==> config.mk <==
export PLATFORM = ihp-sg13g2
export DESIGN_NAME = wb2uart_arbiter
export DESIGN_NICKNAME = d
export VERILOG_FILES = /design/src/rtl/wb2uart_pkg.sv /design/src/rtl/wb2uart_arbiter_rr_pick.sv /design/src/rtl/wb2uart_arbiter.sv
export SDC_FILE = /design/constraint.sdc
export NUM_CORES = 1
export LEC_CHECK = 0
export BUFFER_PORTS_ARGS = -buffer_cell sg13g2_buf_2
export CAP_MARGIN = 10
export CORE_ASPECT_RATIO = 0.7
export CORE_UTILIZATION = 47
export CTS_CLUSTER_DIAMETER = 120
export DETAILED_ROUTE_END_ITERATION = 10
export PLACE_DENSITY = 0.81
export RECOVER_POWER = 100
export SKIP_CTS_REPAIR_TIMING = 1
export SLEW_MARGIN = 10
export SYNTH_ARGS = -nofsm -noshare
export SYNTH_HDL_FRONTEND = slang
export SYNTH_HIERARCHICAL = 1
export SYNTH_SLANG_ARGS = --single-unit
==> constraint.sdc <==
create_clock -name clk -period 1.72 [get_ports clk]
set_input_delay 0.086 -clock clk [delete_from_list [all_inputs] [get_ports clk]]
set_output_delay 0.086 -clock clk [all_outputs]
set_load 0.05 [all_outputs]
==> src/rtl/wb2uart_pkg.sv <==
// Shared types and constants for the WB2UART front-end arbiter.
// Command encodings, word layout and arbiter state encoding.
package wb2uart_pkg;

   localparam logic [1:0] CMD_READ  = 2'b00;
   localparam logic [1:0] CMD_WRITE = 2'b01;
   localparam logic [1:0] CMD_ABORT = 2'b11;
   localparam int         WORD_W    = 34;

   typedef struct packed {
      logic [1:0]  cmd;
      logic [31:0] data;
   } wb2uart_word_t;

   typedef enum logic [2:0] {IDLE, ISSUE, WAIT_START, WAIT_DONE, GAP} arb_state_t;

   // The encoder treats this command as a synchronous reset, so it must never be forwarded.
   function automatic logic is_abort(input wb2uart_word_t w);
      return w.cmd == CMD_ABORT;
   endfunction

endpackage

==> src/rtl/wb2uart_arbiter_rr_pick.sv <==
// Combinational round-robin picker: first set request at or after ptr, wrapping.
// Reusable; ptr is expected to stay below N_REQ.
module rr_pick #(
   parameter int N_REQ = 4
) (
   input  logic [N_REQ-1:0]         req,
   input  logic [$clog2(N_REQ)-1:0] ptr,
   output logic [N_REQ-1:0]         gnt,
   output logic [$clog2(N_REQ)-1:0] idx,
   output logic                     any
);

   localparam int IDX_W = $clog2(N_REQ);

   function automatic int wrap(input int a);
      return (a >= N_REQ) ? a - N_REQ : a;
   endfunction

   always_comb begin
      gnt = '0;
      idx = '0;
      any = 1'b0;
      for (int k = 0; k < N_REQ; k++) begin
         if (!any && req[wrap(int'(ptr) + k)]) begin
            any                       = 1'b1;
            gnt[wrap(int'(ptr) + k)]  = 1'b1;
            idx                       = IDX_W'(wrap(int'(ptr) + k));
         end
      end
   end

endmodule

==> src/rtl/wb2uart_arbiter.sv <==
// Round-robin arbiter sharing one WB2UART encoder between N_REQ requesters.
// Serialises frames, filters the abort command and times out a missing stall response.
module wb2uart_arbiter
   import wb2uart_pkg::*;
#(
   parameter int N_REQ         = 4,
   parameter int START_TIMEOUT = 15
) (
   input  logic                     clk,
   input  logic                     rst,
   input  logic [N_REQ-1:0]         req_valid,
   input  logic [N_REQ*WORD_W-1:0]  req_word,
   output logic [N_REQ-1:0]         req_ready,
   output logic [WORD_W-1:0]        out_WB2UART_word,
   output logic                     out_WB2UART_cyc,
   input  logic                     in_WB2UART_stall,
   output logic [$clog2(N_REQ)-1:0] grant_id,
   output logic                     busy,
   output logic                     err_cmd,
   output logic                     err_timeout
);

   localparam int IDX_W = $clog2(N_REQ);
   localparam int CNT_W = $clog2(START_TIMEOUT + 1);

   arb_state_t                   state, state_nxt;
   logic [IDX_W-1:0]             rr_ptr, win_idx;
   logic [N_REQ-1:0]             win_gnt;
   logic                         any_req, accept, timeout_hit;
   logic [CNT_W-1:0]             cnt;
   logic [N_REQ-1:0][WORD_W-1:0] words;
   wb2uart_word_t                win_word;

   rr_pick #(.N_REQ(N_REQ)) u_pick (
      .req (req_valid),
      .ptr (rr_ptr),
      .gnt (win_gnt),
      .idx (win_idx),
      .any (any_req)
   );

   assign words    = req_word;
   assign win_word = words[win_idx];

   // Stall gating also covers a frame left running across a reset or external encoder use.
   assign accept      = (state == IDLE) && any_req && !in_WB2UART_stall;
   assign req_ready   = accept ? win_gnt : '0;
   assign busy        = (state != IDLE);
   assign timeout_hit = (state == WAIT_START) && !in_WB2UART_stall &&
                        (cnt == CNT_W'(START_TIMEOUT - 1));

   always_ff @(posedge clk or negedge rst) begin
      if (!rst) state <= IDLE;
      else      state <= state_nxt;
   end

   always_comb begin
      state_nxt = state;
      case (state)
         IDLE:       if (accept && !is_abort(win_word)) state_nxt = ISSUE;
         ISSUE:      state_nxt = WAIT_START;
         WAIT_START: if (in_WB2UART_stall) state_nxt = WAIT_DONE;
                     else if (timeout_hit)  state_nxt = GAP;
         WAIT_DONE:  if (!in_WB2UART_stall) state_nxt = GAP;
         GAP:        state_nxt = IDLE;
         default:    state_nxt = IDLE;
      endcase
   end

   always_ff @(posedge clk or negedge rst) begin
      if (!rst) begin
         rr_ptr           <= '0;
         grant_id         <= '0;
         out_WB2UART_word <= '0;
         out_WB2UART_cyc  <= 1'b0;
         err_cmd          <= 1'b0;
         err_timeout      <= 1'b0;
         cnt              <= '0;
      end else begin
         out_WB2UART_cyc <= (state_nxt == ISSUE);
         err_cmd         <= accept && is_abort(win_word);
         err_timeout     <= timeout_hit;
         if (accept) begin
            grant_id <= win_idx;
            rr_ptr   <= (win_idx == IDX_W'(N_REQ - 1)) ? '0 : win_idx + 1'b1;
            if (!is_abort(win_word)) out_WB2UART_word <= win_word;
         end
         if (state == ISSUE)                             cnt <= '0;
         else if (state == WAIT_START && !in_WB2UART_stall) cnt <= cnt + 1'b1;
      end
   end

endmodule

==> results of run 1 <==
[power groups by stage]
stage          combinational [W]  clock (W)  sequential [W]
4_1_cts                  0.00279   0.000430         0.00243
3_5_place_dp             0.00280          0         0.00244
2_1_floorplan            0.00153          0         0.00309
3_3_place_gp             0.00273          0         0.00244
5_1_grt                  0.00285   0.000470         0.00247
6_report                 0.00268   0.000424         0.00242
[per-layer routing]
layer   vias to the layer above  routed length (µm)
Metal5                        -                   2
Metal4                        2                 130
Metal3                       34                6880
Metal2                     1115                6760
Metal1                     1310                   -
[cell families after synthesis]
group,Yosys count,share of synthesized area
buffers and inverters,25,0.0729
multiplexers,68,0.356
AND/OR/NAND/NOR,47,0.0773
flip-flops,48,0.438
AO/OA/AOI/OAI,24,0.0456
XOR/XNOR,4,0.0108
[worst max-delay path, cell delays in order (launching register included)]
cell and delay (ns):
dfrbpq_1 0.22, nand2b_1 0.11, o21ai_1 0.06, a221oi_1 0.16
buf_1 0.16, mux4_1 0.26, nand2_2 0.05, nand2_2 0.14
buf_2 0.16, mux2_1 0.15
[path summary, 6_finish.rpt]
kind	end	depth (start not counted)	slack, ns
setup / recovery	out_WB2UART_word[29]	9	0.13
min in group asynchronous	out_WB2UART_word[9]	1	0.16
setup reg to reg	out_WB2UART_word[29]	9	0.13
hold / removal	state[0]	3	0.08
max in group asynchronous	out_WB2UART_word[14]	3	1.01
hold reg to reg	out_WB2UART_word[33]	2	0.30
[cells in the mapped netlist (4+ instances only)]
master	instances
buf_2	4
inv_1	11
a21oi_1	11
nand2b_1	5
nor3_1	4
a221oi_1	4
o21ai_1	7
buf_16	5
nor2b_1	4
mux2_1	34
dfrbpq_1	48
and2_1	6
nand2_1	5
nor2_1	14
mux4_1	34
[flip-flops by register name (all words and copies together), names as in the netlist]
register	flops
out_WB2UART_cyc	1
out_WB2UART_word	34
err_cmd	1
rr_ptr	2
cnt	4
grant_id	2
state	3
err_timeout	1
[stage by stage]
step	setup WS [ns]	total power, W
global route	-0.00268	0.00579
global placement	0.145	0.00517
floorplan	0.237	0.00462
finish	0.127	0.00552
CTS	0.0155	0.00565
detailed placement	0.0344	0.00523
[final cells by class]
cell class,instances,area share
repair buffers,214,0.263
clock buffers,9,0.0186
flip-flops and latches,48,0.335
inverters,11,0.00853
multi-input cells,143,0.375
==> summary.md, run 1 <==
| Metric | Value |
|---|---|
| Period utilisation layout | 0.926 |
| Placement Rows | 23 |
| Worst-path fanout max | 8 |
| Commonest non-fill, non-tap cells in the layout | buf_2, buf_1, dfrbpq_1 |
| Well tap count | 0 |
| First-pass GRT wire length | 20.3 mm |
| Area delta synth->final | 30.6% |
| Reg2Reg Launch Point | rr_ptr[0] |
| Multi-input gate area | 2630 µm² |
| Hold slack final | 0.0768 ns |
| Seq/Total Area, Yosys | 0.438 |
| DR WL/cell | 32.4 µm |
| Syn nets | 359 |
| Largest net degree at the start of global routing | 9 |
| Metal3 Track Usage GR | 0.162 |
| IO Port Bufs | 186 |
| Placed Instance Area | 6950 µm² |
| Vias per cell | 5.79 |
| Ratio of cells with drive above 1 in the final layout | 0.384 |
| Critical Path RT | 1.83 ns |
| Mean Syn Cell Area | 24.9 µm² |
| DR pass1 iterations | 4 |
| Hold Crit Class | in -> reg |
| Slew Viols, Final | 0 |
| GRT Metal2 Usage | 0.204 |
| Final Setup Violations | 0 |
| Fin. Hold Viols | 0 |
| Non-filler instance count after layout | 425 |
| Arr. time, crit path | 1.71 ns |
| Clock group share of total power | 0.077 |
| Dpl hpwl | 11.9 mm |
| Crit path launch type | flip-flop |
| Gr busiest metal | Metal2 |
| Final Instance Area | 7020 µm² |
| Relative slew slack | 0.896 |
| RSZ-0062 raised after global routing | true |
| #FFs+latches synth | 48 |
| Comb pwr share | 0.486 |
| Setup crit end kind | flip-flop |
| Clock transition at the registers of the reported paths | 0.05 ns |
| Worst setup path startpoint | rr_ptr[0] |
| Filler cells | 563 |
| CTS Sinks | 48 |
| Top_reg_cell synth | dfrbpq_1 |
| Yosys Warn Count | 4 |
| VDD IR max | 7.93 mV |
| P_int | 0.00362 W |
| Total of max-cap violations | 0 |
| Top cells by area, synth | dfrbpq_1, mux4_1, mux2_1 |
| Fin Clk Skew | 0.00648 ns |
| Sw Ratio | 0.345 |
| H-tree depth | 3 |
| Util after Layout | 0.634 |
| Worst Hold Launch | in_WB2UART_stall |
| Top cell type's share of synthesized area | 0.438 |
| Peak Freq | 628 MHz |
| Worst-skew pair later-pin latency | 0.23 ns |
| Biggest area consumer among synthesized cells | dfrbpq_1 |
| Placer Congestion | 0.625 |
| Vias in the first global route | 2859 |
| DIE WIDTH | 163 µm |
| Sw power | 0.00190 W |
| DRC viols | 0 |
| Dpl cells | 416 |
| Crit path kind | reg -> reg |
| Leak | 300 nW |
| Routed WL | 13.8 mm |
| Congestion Overflow GR | 0 |
| Global routing usage on Metal4 | 0 |
| Antenna Nets Post-Route | 0 |
| DIE AREA | 20300 µm² |
| Syn Std Cell Area | 5370 µm² |
| Status | finished clean |
| TritonCTS buffer count | 9 |
| Starting Density | 0.486 |
| Syn Inst Count | 216 |
| Seq pwr share | 0.438 |
| Routed via count | 2461 |
| 1st-iter DRT viols | 124 |
| Commonest non-fill, non-tap cell in the layout | buf_2 |
| PwrDens | 787 nW/µm² |
| Worst-Margin Slew | 0.260 ns |
| Netlist cell types | 27 |
| Max-fanout violation count | 0 |
| Root buffer cell | buf_4 |
| Setup TNS | 0 ns |
| CTS tree | done |
| Sequential Area | 2350 µm² |
| Gr usage total | 0.0908 |
| CTS max path bufs | 2 |
| Initial antenna violation count | 0 |
| Final #Nets | 570 |
| Die height | 124 µm |
| Min Tclk post-route | 1.59 ns |
| Core ar. | 11100 µm² |
| I/O pins | 187 |
| ANT cells | 0 |
Power figures use the tool's default switching activity.
==> inputs of run 2 (changes only) <==
- ABC_AREA: not set -> 0
- CORE_UTILIZATION: 47 -> 46
- PLACE_DENSITY: 0.81 -> 0.8
- SYNTH_HIERARCHICAL: 1 -> not set
==> summary.md, run 2 <==
| Metric | Value |
|---|---|
| Status | finished clean |
| H-tree depth | 3 |
| DIE WIDTH | 161 µm |
| Ratio of cells with drive above 1 in the final layout | 0.389 |
| 1st-iter DRT viols | 148 |
| Sw Ratio | 0.341 |
| VDD IR max | 15.8 mV |
| Delay-heaviest family, CP | multiplexers |
| Seq/Total Area, Yosys | 0.457 |
| Most used cell, CP | buf_4 |
| Area delta synth->final | 37.8% |
| Final Instance Area | 7090 µm² |
| Yosys Warn Count | 1 |
| DR top layer | Metal4 |
| Commonest non-fill, non-tap cell in the layout | buf_2 |
| Final #Nets | 574 |
| PwrDens | 773 nW/µm² |
| DR WL/cell | 31.8 µm |
| Largest net degree at the start of global routing | 9 |
| Gr usage total | 0.0915 |
| Metal3 WL post-DR | 6.28 mm |
| Commonest non-fill, non-tap cells in the layout | buf_2, buf_1, dfrbpq_1 |
| Largest Register | out_WB2UART_word |
| Worst-skew pair later-pin latency | 0.23 ns |
| Setup TNS | 0 ns |
| Total of max-cap violations | 0 |
| Slew Viols, Final | 0 |
| #FFs+latches synth | 48 |
| CTS Sinks | 48 |
| Clock group share of total power | 0.076 |
| Power Total | 0.00548 W |
| Syn nets | 351 |
| Setup crit end kind | flip-flop |
| Period utilisation layout | 0.951 |
| Vias per cell | 5.75 |
| Root buffer cell | buf_4 |
| Comb pwr share | 0.483 |
| Max FFs per register | 34 |
| Compound-gate portion of the synthesized area | 0.0550 |
| Vias in the first global route | 2771 |
| Crit path launch type | flip-flop |
| Initial antenna violation count | 0 |
| Mean Syn Cell Area | 24.7 µm² |
| Hold Crit Class | in -> reg |
| Fin Clk Skew | 0.00408 ns |
| Congestion Overflow GR | 0 |
| TritonCTS buffer count | 9 |
| Wire length on Metal4 | 70 µm |
| Biggest area consumer among synthesized cells | dfrbpq_1 |
| DR pass1 iterations | 4 |
| Placement Rows | 23 |
| Filler cells | 554 |
| Most common cell in the netlist | dfrbpq_1 |
| DRC viols | 0 |
| Util after Layout | 0.648 |
| Arr. time, crit path | 1.75 ns |
| Fin. Hold Viols | 0 |
| IO Port Bufs | 186 |
| Well tap count | 0 |
| Syn Inst Count | 208 |
| ANT cells | 0 |
| Main combinational cell family by area after synthesis | multiplexers |
| Relative slew slack | 0.850 |
| Top_reg_cell synth | dfrbpq_1 |
| Xor and xnor area share after synthesis | 0.00565 |
| Peak Freq | 611 MHz |
| Seq pwr share | 0.442 |
| Wire length on Metal2 | 7.28 mm |
| Starting Density | 0.470 |
| Critical path buffers and inverters | 3 |
| Sequential Area | 2360 µm² |
| Mux cell area share after synthesis | 0.368 |
| Worst-path fanout max | 8 |
| Placed Instance Area | 6910 µm² |
| First-pass GRT wire length | 20.5 mm |
| Antenna Nets Post-Route | 0 |
| Critical Path RT | 1.83 ns |
| Multi-input gate area | 2580 µm² |
| Routed via count | 2467 |
| Clock transition at the registers of the reported paths | 0.05 ns |
| Routed WL | 13.6 mm |
| Netlist cell types | 29 |
| CTS tree | done |
| Worst-Margin Slew | 0.376 ns |
| Placer Congestion | 0.610 |
| Core ar. | 10900 µm² |
| Worst path max stage delay | 0.27 ns |
| Crit-path slowest cell | mux4_1 |
| Top cell type's share of synthesized area | 0.457 |
| Min Tclk post-route | 1.64 ns |
| Simple-gate portion of the synthesized area | 0.0706 |
| Crit path kind | reg -> reg |
| Dpl hpwl | 11.8 mm |
| Leak | 287 nW |
| Sw power | 0.00187 W |
| Synth top cells by count | dfrbpq_1, mux4_1, mux2_1, nor2_1 |
| I/O pins | 187 |
| DIE AREA | 19900 µm² |
| Top Registers | out_WB2UART_word (34), cnt (4), state (3) |
| Cells along the critical path | nand2b_1 > o21ai_1 > a221oi_1 > buf_4 > mux4_1 > a21oi_2 > buf_8 > buf_4 > mux2_1 |
| Top cells by area, synth | dfrbpq_1, mux4_1, mux2_1 |
| P_int | 0.00361 W |
| Final Setup Violations | 0 |
| Die height | 123 µm |
| CTS max path bufs | 2 |
| Max-fanout violation count | 0 |
| Syn Std Cell Area | 5140 µm² |
## run 2: tightest hold or removal path, delay by kind of cell
kind,cells,cell delay (ns)
AND/OR/NAND/NOR,2,0.10
buffers and inverters,1,0.08
## run 2: final timing paths
check / startpoint / end / slack (ns) / cells after the start
setup reg to reg: rr_ptr[0] / out_WB2UART_word[8] / 0.08 / 9
setup / recovery: rr_ptr[0] / out_WB2UART_word[8] / 0.08 / 9
hold reg to reg: out_WB2UART_word[32] / out_WB2UART_word[32] / 0.30 / 2
max in group asynchronous: rst / out_WB2UART_word[23] / 1.02 / 3
min in group asynchronous: rst / out_WB2UART_word[8] / 0.15 / 1
hold / removal: in_WB2UART_stall / state[0] / 0.07 / 3
## run 2: cells by family after synthesis
| kind of cell | Yosys count |
|---|---|
| compound gates | 27 |
| simple gates | 41 |
| flops | 48 |
| buf+inv | 23 |
| mux | 67 |
| xor+xnor | 2 |
## run 2: layout make-up
type | instances | area share
Clock buffer | 9 | 0.0184
Inverter | 10 | 0.00768
Multi-Input combinational cell | 137 | 0.364
Sequential cell | 48 | 0.332
Timing Repair Buffer | 225 | 0.278
## run 2: power groups by stage
stage	Sequential [W]	Combinational, W	Clock [W]
detailed placement	0.00244	0.00271	0
global route	0.00247	0.00280	0.000472
floorplan	0.00308	0.00134	0
global placement	0.00242	0.00265	0
CTS	0.00243	0.00270	0.000424
finish	0.00242	0.00264	0.000415
## run 2: metal layers
| metal | vias to the layer above | global-route usage |
|---|---|---|
| Metal5 | - | 0 |
| Metal2 | 1124 | 0.222 |
| Metal3 | 27 | 0.152 |
| Metal4 | 0 | 0 |
| Metal1 | 1316 | - |
## run 2: metrics by stage
step                      cells  hold WS [ns]  worst slack [ns]
final                       429        0.0696            0.0841
after global routing        429        0.0485          -0.00408
after CTS                   421        0.0549           -0.0162
after detailed placement    412         0.285           -0.0115
after global placement      412         0.283            0.0613
after floorplan             208         0.183             0.203
==> inputs of run 3 (changes only) <==
- CORE_UTILIZATION: 46 -> 50
- PLACE_DENSITY: 0.8 -> 0.87
- RECOVER_POWER: 100 -> not set
- clock period: 1.72 -> 2 ns (I/O delays scaled with it)
==> summary.md, run 3 (same netlist as run 2, synthesis figures left out) <==
| Metric | Value |
|---|---|
| Status | finished clean |
| Largest Register | out_WB2UART_word |
| Arr. time, crit path | 1.91 ns |
| CTS max path bufs | 2 |
| Worst-skew pair later-pin latency | 0.23 ns |
| Slew Viols, Final | 0 |
| Fin. Hold Viols | 0 |
| Die height | 120 µm |
| Antenna Nets Post-Route | 0 |
| Starting Density | 0.513 |
| Relative slew slack | 0.841 |
| I/O pins | 187 |
| PwrDens | 675 nW/µm² |
| CTS Sinks | 48 |
| Max FFs per register | 34 |
| Commonest non-fill, non-tap cells in the layout | buf_2, dfrbpq_1, mux4_1 |
| Placement Rows | 22 |
| H-tree depth | 3 |
| Hold slack final | 0.0692 ns |
| DR pass1 iterations | 4 |
| Routed via count | 2447 |
| Initial antenna violation count | 0 |
| Wire length on Metal2 | 7.34 mm |
| Core ar. | 10000 µm² |
| Wire length on Metal4 | 184 µm |
| Area delta synth->final | 36.7% |
| Placer Congestion | 0.621 |
| Final #Nets | 563 |
| Sequential Area | 2350 µm² |
| Non-filler instance count after layout | 418 |
| VDD IR max | 12.4 mV |
| Crit path launch type | flip-flop |
| Setup crit end kind | flip-flop |
| Crit path kind | reg -> reg |
| IO Port Bufs | 186 |
| TritonCTS buffer count | 9 |
| Peak Freq | 555 MHz |
| Leak | 244 nW |
| Filler cells | 444 |
| Setup TNS | 0 ns |
| Fin Clk Skew | 0.00804 ns |
| Min Tclk post-route | 1.80 ns |
| Hold Crit Class | in -> async |
| Metal3 WL post-DR | 5.85 mm |
| DR WL/cell | 32.0 µm |
| Period utilisation layout | 0.902 |
| Well tap count | 0 |
| Ratio of cells with drive above 1 in the final layout | 0.488 |
| Worst-Margin Slew | 0.398 ns |
| Critical Path RT | 2.11 ns |
| CTS tree | done |
| Dpl hpwl | 11.6 mm |
| DRC viols | 0 |
| Multi-input gate area | 2570 µm² |
| RSZ-0062 raised after global routing | false |
| Util after Layout | 0.702 |
| Routed WL | 13.4 mm |
| Top Registers | out_WB2UART_word (34), cnt (4), state (3) |
| Largest net degree at the start of global routing | 9 |
| Vias in the first global route | 2743 |
| 1st-iter DRT viols | 221 |
| Max-fanout violation count | 0 |
| DIE AREA | 18700 µm² |
| Vias per cell | 5.85 |
| DIE WIDTH | 156 µm |
| Root buffer cell | buf_4 |
| Worst-path fanout max | 8 |
| Final Setup Violations | 0 |
| Dpl cells | 409 |
| First-pass GRT wire length | 19.9 mm |
| Total of max-cap violations | 0 |
| Congestion Overflow GR | 0 |
| Gr usage total | 0.0962 |
| Commonest non-fill, non-tap cell in the layout | buf_2 |
| ANT cells | 0 |
| Clock transition at the registers of the reported paths | 0.04 ns |
-- run 3: cell count changes in the layout (fill, tap and decap cells not counted) --
cell	delta
buf_1	-51
buf_2	+44
buf_4	-2
buf_8	-2
dfrbpq_1	+2
dfrbpq_2	-2
nor3_1	+1
nor3_2	-1
-- run 3: per-stage QoR --
stage | area, µm² | total power (W) | setup WS (ns)
2_1_floorplan | 5140 | 0.00380 | 0.483
3_3_place_gp | 6900 | 0.00436 | 0.311
3_5_place_dp | 6900 | 0.00441 | 0.209
4_1_cts | 7030 | 0.00477 | 0.191
5_1_grt | 7030 | 0.00496 | 0.0305
6_report | 7030 | 0.00474 | 0.197
-- run 3: cell type report --
cell class              instances  share of cell area
clock buffers                   9              0.0186
multi-input cells             137               0.366
inverters                      10             0.00774
flip-flops and latches         48               0.335
repair buffers                214               0.274
-- run 3: path summary, 6_finish.rpt --
check	cells after the start	slack (ns)	startpoint	to
setup / recovery	9	0.20	rr_ptr[1]	out_WB2UART_word[8]
hold / removal	1	0.07	rst	out_WB2UART_word[5]
setup reg to reg	9	0.20	rr_ptr[1]	out_WB2UART_word[8]
hold reg to reg	2	0.30	out_WB2UART_word[32]	out_WB2UART_word[32]
max in group asynchronous	4	1.30	rst	out_WB2UART_word[1]
min in group clk	3	0.08	in_WB2UART_stall	state[0]
-- run 3: power by group --
group	total, W	switching [W]	internal (W)
clock network	0.000359	0.000194	0.000165
registers	0.00208	0.000175	0.00190
logic	0.00231	0.00123	0.00108
-- run 3: routing by layer --
layer	vias up	part of all wire	global-route usage
Metal5	-	0	0
Metal4	0	0.014	0.000995
Metal3	49	0.44	0.150
Metal2	1104	0.55	0.246
Metal1	1294	-	-
-- run 3: worst max-delay path, stage by stage, from the launching register on --
cell	delay, ns
dfrbpq_1	0.25
nand2b_1	0.09
o21ai_1	0.07
a221oi_1	0.17
buf_2	0.20
mux4_1	0.31
a21oi_2	0.10
buf_2	0.18
buf_1	0.15
mux2_1	0.18
